### config.mk
export PLATFORM = asap7
export DESIGN_NAME = lutnet_table_writer
export DESIGN_NICKNAME = d
export VERILOG_FILES = /design/src/rtl/lutnet_table_writer.sv
export SDC_FILE = /design/constraint.sdc
export NUM_CORES = 1
export LEC_CHECK = 0
export ABC_AREA = 1
export BUFFER_PORTS_ARGS = -buffer_cell BUFx3_ASAP7_75t_R
export CAP_MARGIN = 20
export CELL_PAD_IN_SITES_DETAIL_PLACEMENT = 2
export CELL_PAD_IN_SITES_GLOBAL_PLACEMENT = 2
export CORE_MARGIN = 1
export CORE_UTILIZATION = 31
export CORNER = BC
export CTS_BUF_LIST = BUFx8_ASAP7_75t_R BUFx16f_ASAP7_75t_R
export CTS_CLUSTER_DIAMETER = 10
export DETAILED_ROUTE_END_ITERATION = 16
export HOLD_SLACK_MARGIN = 2.0
export PLACE_DENSITY_LB_ADDON = 0.1
export SLEW_MARGIN = 30
export SYNTH_ARGS = -nofsm -noshare
export SYNTH_HDL_FRONTEND = slang
export SYNTH_SLANG_ARGS = --single-unit
### constraint.sdc
# times in ps, capacitances in fF
create_clock -name clk -period 190 [get_ports clk]
set_input_delay 9.5 -clock clk [delete_from_list [all_inputs] [get_ports clk]]
set_output_delay 9.5 -clock clk [all_outputs]
set_load 3 [all_outputs]
### src/rtl/lutnet_table_writer.sv
// lutnet_table_writer: runtime-programmable truth-table neuron.
// A serialized truth table arrives over a valid/ready config stream and is
// assembled in a shadow buffer. A complete, well-framed table is committed
// into the active table in a single cycle. Lookups are registered reads of
// the active table and run independently of configuration.
//
// Optional feature (macro LUT_READBACK_EN): adds a readback port pair
// rb_addr/rb_data that reads the active table with one cycle of latency.
//
// Ports:
//   clk, rst_n          clock, asynchronous active-low reset
//   cfg_valid/ready     config word handshake
//   cfg_data, cfg_last  config word (word k = flat bits [k*CFG_W +: CFG_W]), end-of-table marker
//   cfg_err             one-cycle pulse on a framing error
//   cfg_done            one-cycle pulse when a new table becomes active
//   in_valid, in_data   lookup request and address
//   out_valid, out_data lookup result (latency 1)
//   rb_addr, rb_data    readback address/data (LUT_READBACK_EN only)
module lutnet_table_writer #(
  parameter int unsigned IN_BITS    = 6,
  parameter int unsigned OUT_BITS   = 1,
  parameter int unsigned CFG_W      = 8,
  parameter int unsigned RESET_FILL = 0
) (
  input  logic                clk,
  input  logic                rst_n,
  input  logic                cfg_valid,
  output logic                cfg_ready,
  input  logic [CFG_W-1:0]    cfg_data,
  input  logic                cfg_last,
  output logic                cfg_err,
  output logic                cfg_done,
  input  logic                in_valid,
  input  logic [IN_BITS-1:0]  in_data,
  output logic                out_valid,
  output logic [OUT_BITS-1:0] out_data
`ifdef LUT_READBACK_EN
  ,
  input  logic [IN_BITS-1:0]  rb_addr,
  output logic [OUT_BITS-1:0] rb_data
`endif
);

  localparam int unsigned DEPTH  = 2**IN_BITS;
  localparam int unsigned TBL_W  = DEPTH * OUT_BITS;
  localparam int unsigned NWORDS = (TBL_W + CFG_W - 1) / CFG_W;
  localparam int unsigned SHD_W  = NWORDS * CFG_W;
  localparam int unsigned CNT_W  = (NWORDS > 1) ? $clog2(NWORDS) : 1;

  localparam logic [TBL_W-1:0] FILL = (RESET_FILL != 0) ? {TBL_W{1'b1}} : {TBL_W{1'b0}};

  typedef enum logic [1:0] {
    IDLE   = 2'd0,
    LOAD   = 2'd1,
    COMMIT = 2'd2
  } state_t;

  state_t             state_q, state_d;
  logic [CNT_W-1:0]   count_q, count_d;
  logic [SHD_W-1:0]   shadow_q;
  logic [TBL_W-1:0]   active_q;
  logic               ready_d, err_d, done_d;
  logic               wr_en_c;
  logic               accept_c;
  logic               is_final_c;

  assign accept_c   = cfg_valid && cfg_ready;
  assign is_final_c = (count_q == CNT_W'(NWORDS - 1));

  // State, counter and handshake/status registers
  always_ff @(posedge clk or negedge rst_n) begin
    if (!rst_n) begin
      state_q   <= IDLE;
      count_q   <= '0;
      cfg_ready <= 1'b0;
      cfg_err   <= 1'b0;
      cfg_done  <= 1'b0;
    end else begin
      state_q   <= state_d;
      count_q   <= count_d;
      cfg_ready <= ready_d;
      cfg_err   <= err_d;
      cfg_done  <= done_d;
    end
  end

  // Next-state: every accepted word is stored; the word position and
  // cfg_last together decide commit, continue, or framing error.
  always_comb begin
    state_d = state_q;
    count_d = count_q;
    err_d   = 1'b0;
    done_d  = 1'b0;
    wr_en_c = 1'b0;
    case (state_q)
      IDLE, LOAD: begin
        if (accept_c) begin
          wr_en_c = 1'b1;
          if (is_final_c && cfg_last) begin
            state_d = COMMIT;
            count_d = '0;
          end else if (is_final_c || cfg_last) begin
            err_d   = 1'b1;
            state_d = IDLE;
            count_d = '0;
          end else begin
            state_d = LOAD;
            count_d = count_q + CNT_W'(1);
          end
        end
      end
      COMMIT: begin
        state_d = IDLE;
        count_d = '0;
        done_d  = 1'b1;
      end
      default: begin
        state_d = IDLE;
        count_d = '0;
      end
    endcase
    ready_d = (state_d != COMMIT);
  end

  // Shadow buffer assembly
  always_ff @(posedge clk or negedge rst_n) begin
    if (!rst_n) begin
      shadow_q <= '0;
    end else if (wr_en_c) begin
      shadow_q[int'(count_q) * CFG_W +: CFG_W] <= cfg_data;
    end
  end

  // Atomic commit; unused high bits of the last word are dropped
  always_ff @(posedge clk or negedge rst_n) begin
    if (!rst_n) begin
      active_q <= FILL;
    end else if (state_q == COMMIT) begin
      active_q <= shadow_q[TBL_W-1:0];
    end
  end

  // Lookup pipeline: reads the pre-edge table, so a commit edge still serves old data
  always_ff @(posedge clk or negedge rst_n) begin
    if (!rst_n) begin
      out_valid <= 1'b0;
      out_data  <= '0;
    end else begin
      out_valid <= in_valid;
      if (in_valid) begin
        out_data <= active_q[int'(in_data) * OUT_BITS +: OUT_BITS];
      end
    end
  end

`ifdef LUT_READBACK_EN
  // Readback port, same timing as lookup
  always_ff @(posedge clk or negedge rst_n) begin
    if (!rst_n) begin
      rb_data <= '0;
    end else begin
      rb_data <= active_q[int'(rb_addr) * OUT_BITS +: OUT_BITS];
    end
  end
`endif

endmodule

==> results.md <==
- Clock Latency Late Sink: 64 ps
- Share of the synthesized area in the top cell type: 0.533
- Sw frac: 0.301
- Die Y: between 15 and 20 um
- Half-perimeter wire length after placement: 1.57 mm
- Clock Tree Buf Depth: 2
- Clock sink total: 138
- Final hold viol count: 0
- DRC Markers: 0
- Clock H-tree levels: 4
- Avg Cell Area, Syn: ~0.15 sq um
- Multi-input logic area: 38.2 sq um
- Nets: ~900
- Port Buffers: 23
- Reg2Reg Setup Slack: -0.3 ps
- Status: finished with violations
- First-pass GRT wire length: approximately 3.7 mm
- Synth Flop Type: DFFASRHQNx1
- Num CTS Buffers: 17
- WP depth: 5
- RD Place Congestion: around 0.53
- Top delay family on crit path: flip-flops
- Netlist Area Pre-Place: approximately 98 sq um
- Reg2Reg Depth: 5
- Crit path max-delay cell type: DFFASRHQNx1
- TritonRoute pass-1 iters: 4
- CP Data Arrival Time: between 200 and 250 ps
- Filler instances: roughly 1,800
- CP Cell Sequence: BUFx3, NOR2x1, BUFx6f, NAND2x2, OA21x2
- Chip Width: between 15 and 20 um
- Final wirelength: between 2 and 2.5 mm
- Final setup viols: 1
- Storage element area: 52.3 sq um
- Max-cap violations: 0
- Area grow syn2layout: 22.6%
- Critical Path RT: 234 ps
- Seq cells post-synth: 138
- Clock skew: around 10 ps
- Via count: roughly 6,600
- Combinational Power Share: 0.186
- Least-Margin Pin Slew: 120 ps
- Die area: 391 sq um
- CTS tree: done
- Final Max Tran Viols: 0
- Async S/R FF share, synth: 1.00
- Top-count cell post-synth: DFFASRHQNx1
- Critical path capture point type: flop
- Post-route ant nets: 0
- Initial Utilization: 0.315
- GRT Overall Usage: 0.0789
- CP bufs+invs: 2
- Peak VDD IR: about 9.6 mV
- CTS root buf: BUFx8
- P_int: roughly 2.3 mW
- Slew HR: 0.626
- Distinct cells, synth: 28
- Reg clk slew, reported paths: 10 ps
- Commonest cells post-synth: DFFASRHQNx1 (138), AO21x1 (122), NOR2x1 (102), INVx1 (80), OAI21x1 (50)
- Reg power frac: 0.377
- Avg Vias per Cell: 6.46
- NetSw: approximately 0.99 mW
- Area after DPL: around 110 sq um
- Most area-hungry cell type in the Yosys netlist: DFFASRHQNx1
- Worst stage delay on the critical path: around 46 ps
- Core Region: approximately 310 sq um
- Vias in the first global route: 6,332
- Syn Inst Count: approximately 660
- Leakage Power: around 57 nW
- Share of cells above drive strength 1: 0.207
- RSZ-0062 raised after global routing: true
- YS warnings: 1
- Row count: 65
- Top-level port count: 24
- Fmax: roughly 5300 MHz
- Largest net degree at the start of global routing: 52
- Design Area, Final: about 120 sq um
- Final period util: 1.00
- Critical path peak fanout: 51
- Wire length per cell: between 2 and 2.5 um
- DP Worst Slack: 11.2 ps
- N_diodes: 0
- Failing checks: setup timing
- Kind of critical path: reg -> reg
- Tmin final: 190 ps
- Setup ws final: -0.321 ps
- Remaining Overflow, GRT: 0
- Clk pwr share: 0.436
- Synth top area cells: DFFASRHQNx1 (53%), AO21x1 (11%), NOR2x1 (9.1%)
- Cell Pwr Density: between 20,000 and 30,000 nW/um^2
- CP startpoint kind: flop
- Register area share after synthesis: 0.533
- Initial drt markers: 163
- Worst hold path class: in -> async
flip-flops by register name, indices dropped and copies added (netlist names):
name / flops
active_q: 64
cfg_done: 1
cfg_err: 1
cfg_ready: 1
count_q: 3
out_data: 1
out_valid: 1
shadow_q: 64
state_q: 2
power groups by stage:
stage                     combinational (mW)  sequential [mW]  clock (mW)
after floorplan                        0.484             1.23           0
after global placement                 0.561             1.25           0
after detailed placement               0.569             1.26           0
after CTS                              0.610             1.24        1.45
after global routing                   0.649             1.25        1.49
final                                  0.614             1.24        1.44
cells in the final DEF (no fill, tap or decap), types with 25 or more instances in the layout:
cell	count
BUFx3	37
DFFASRHQNx1	138
AOI21x1	33
AO21x1	122
OAI21x1	50
NOR2x1	102
TIEHIx1	138
NAND2x1	25
INVx1	79
BUFx2	55
routing by layer:
metal,vias to the layer above,global-route usage,wire [um]
M4,32,0.0193,107
M3,217,0.160,1230
M5,0,0.0145,31
M2,3938,0.191,1090
M7,-,0,0
M6,0,0,0
M1,2436,-,-
final timing paths:
kind	endpoint	from
setup / recovery	active_q[33]	state_q[1]
hold / removal	active_q[58]	rst_n
setup reg to reg	active_q[33]	state_q[1]
hold reg to reg	active_q[16]	shadow_q[16]
max in group asynchronous	shadow_q[16]	rst_n
min in group clk	shadow_q[30]	cfg_data[6]
what timing repair did:
action                     CTS  global route
hold buffers                54             0
setup endpoints to repair    0            16
setup buffers                0             2
hold endpoints to repair   211             0
gates resized for setup      0             8
per-stage QoR:
stage	std cells	util	hold slack, ps	setup TNS, ps	power [mW]
2_1_floorplan	798	-	-7.40	0	1.72
3_3_place_gp	936	0.351	13.8	0	1.81
3_5_place_dp	936	0.351	13.7	0	1.83
4_1_cts	1021	0.385	5.40	0	3.31
5_1_grt	1025	0.387	5.11	-3.38	3.40
6_report	1025	0.387	2.08	-0.321	3.29
tightest hold or removal path, cell delays in order:
cell and delay (ps):
BUFx2 10, BUFx2 11, BUFx2 11, BUFx3 13, BUFx3 30
logic make-up (layout without fill, tap and decap cells):
| kind of cell | after synthesis | count (layout) | synth area share |
|---|---|---|---|
| AOI/OAI and AO/OA | 232 | 232 | 0.236 |
| and+or+nand+nor | 164 | 164 | 0.149 |
| DFF | 138 | 138 | 0.533 |
| buffers and inverters | 125 | 222 | 0.0792 |
| other | 1 | 138 | 0.000446 |
| xor gates and xnor gates | 1 | 1 | 0.00164 |
area by class of cell:
class,instances,share of cell area
Inverter,85,0.0324
Clock inverter,11,0.00727
Tie cell,138,0.0502
Clock buffer,20,0.0485
Multi-Input combinational cell,397,0.318
Sequential cell,138,0.435
Tap cell,130,0.0315
Timing Repair Buffer,106,0.0772
Power figures use the tool's default switching activity.
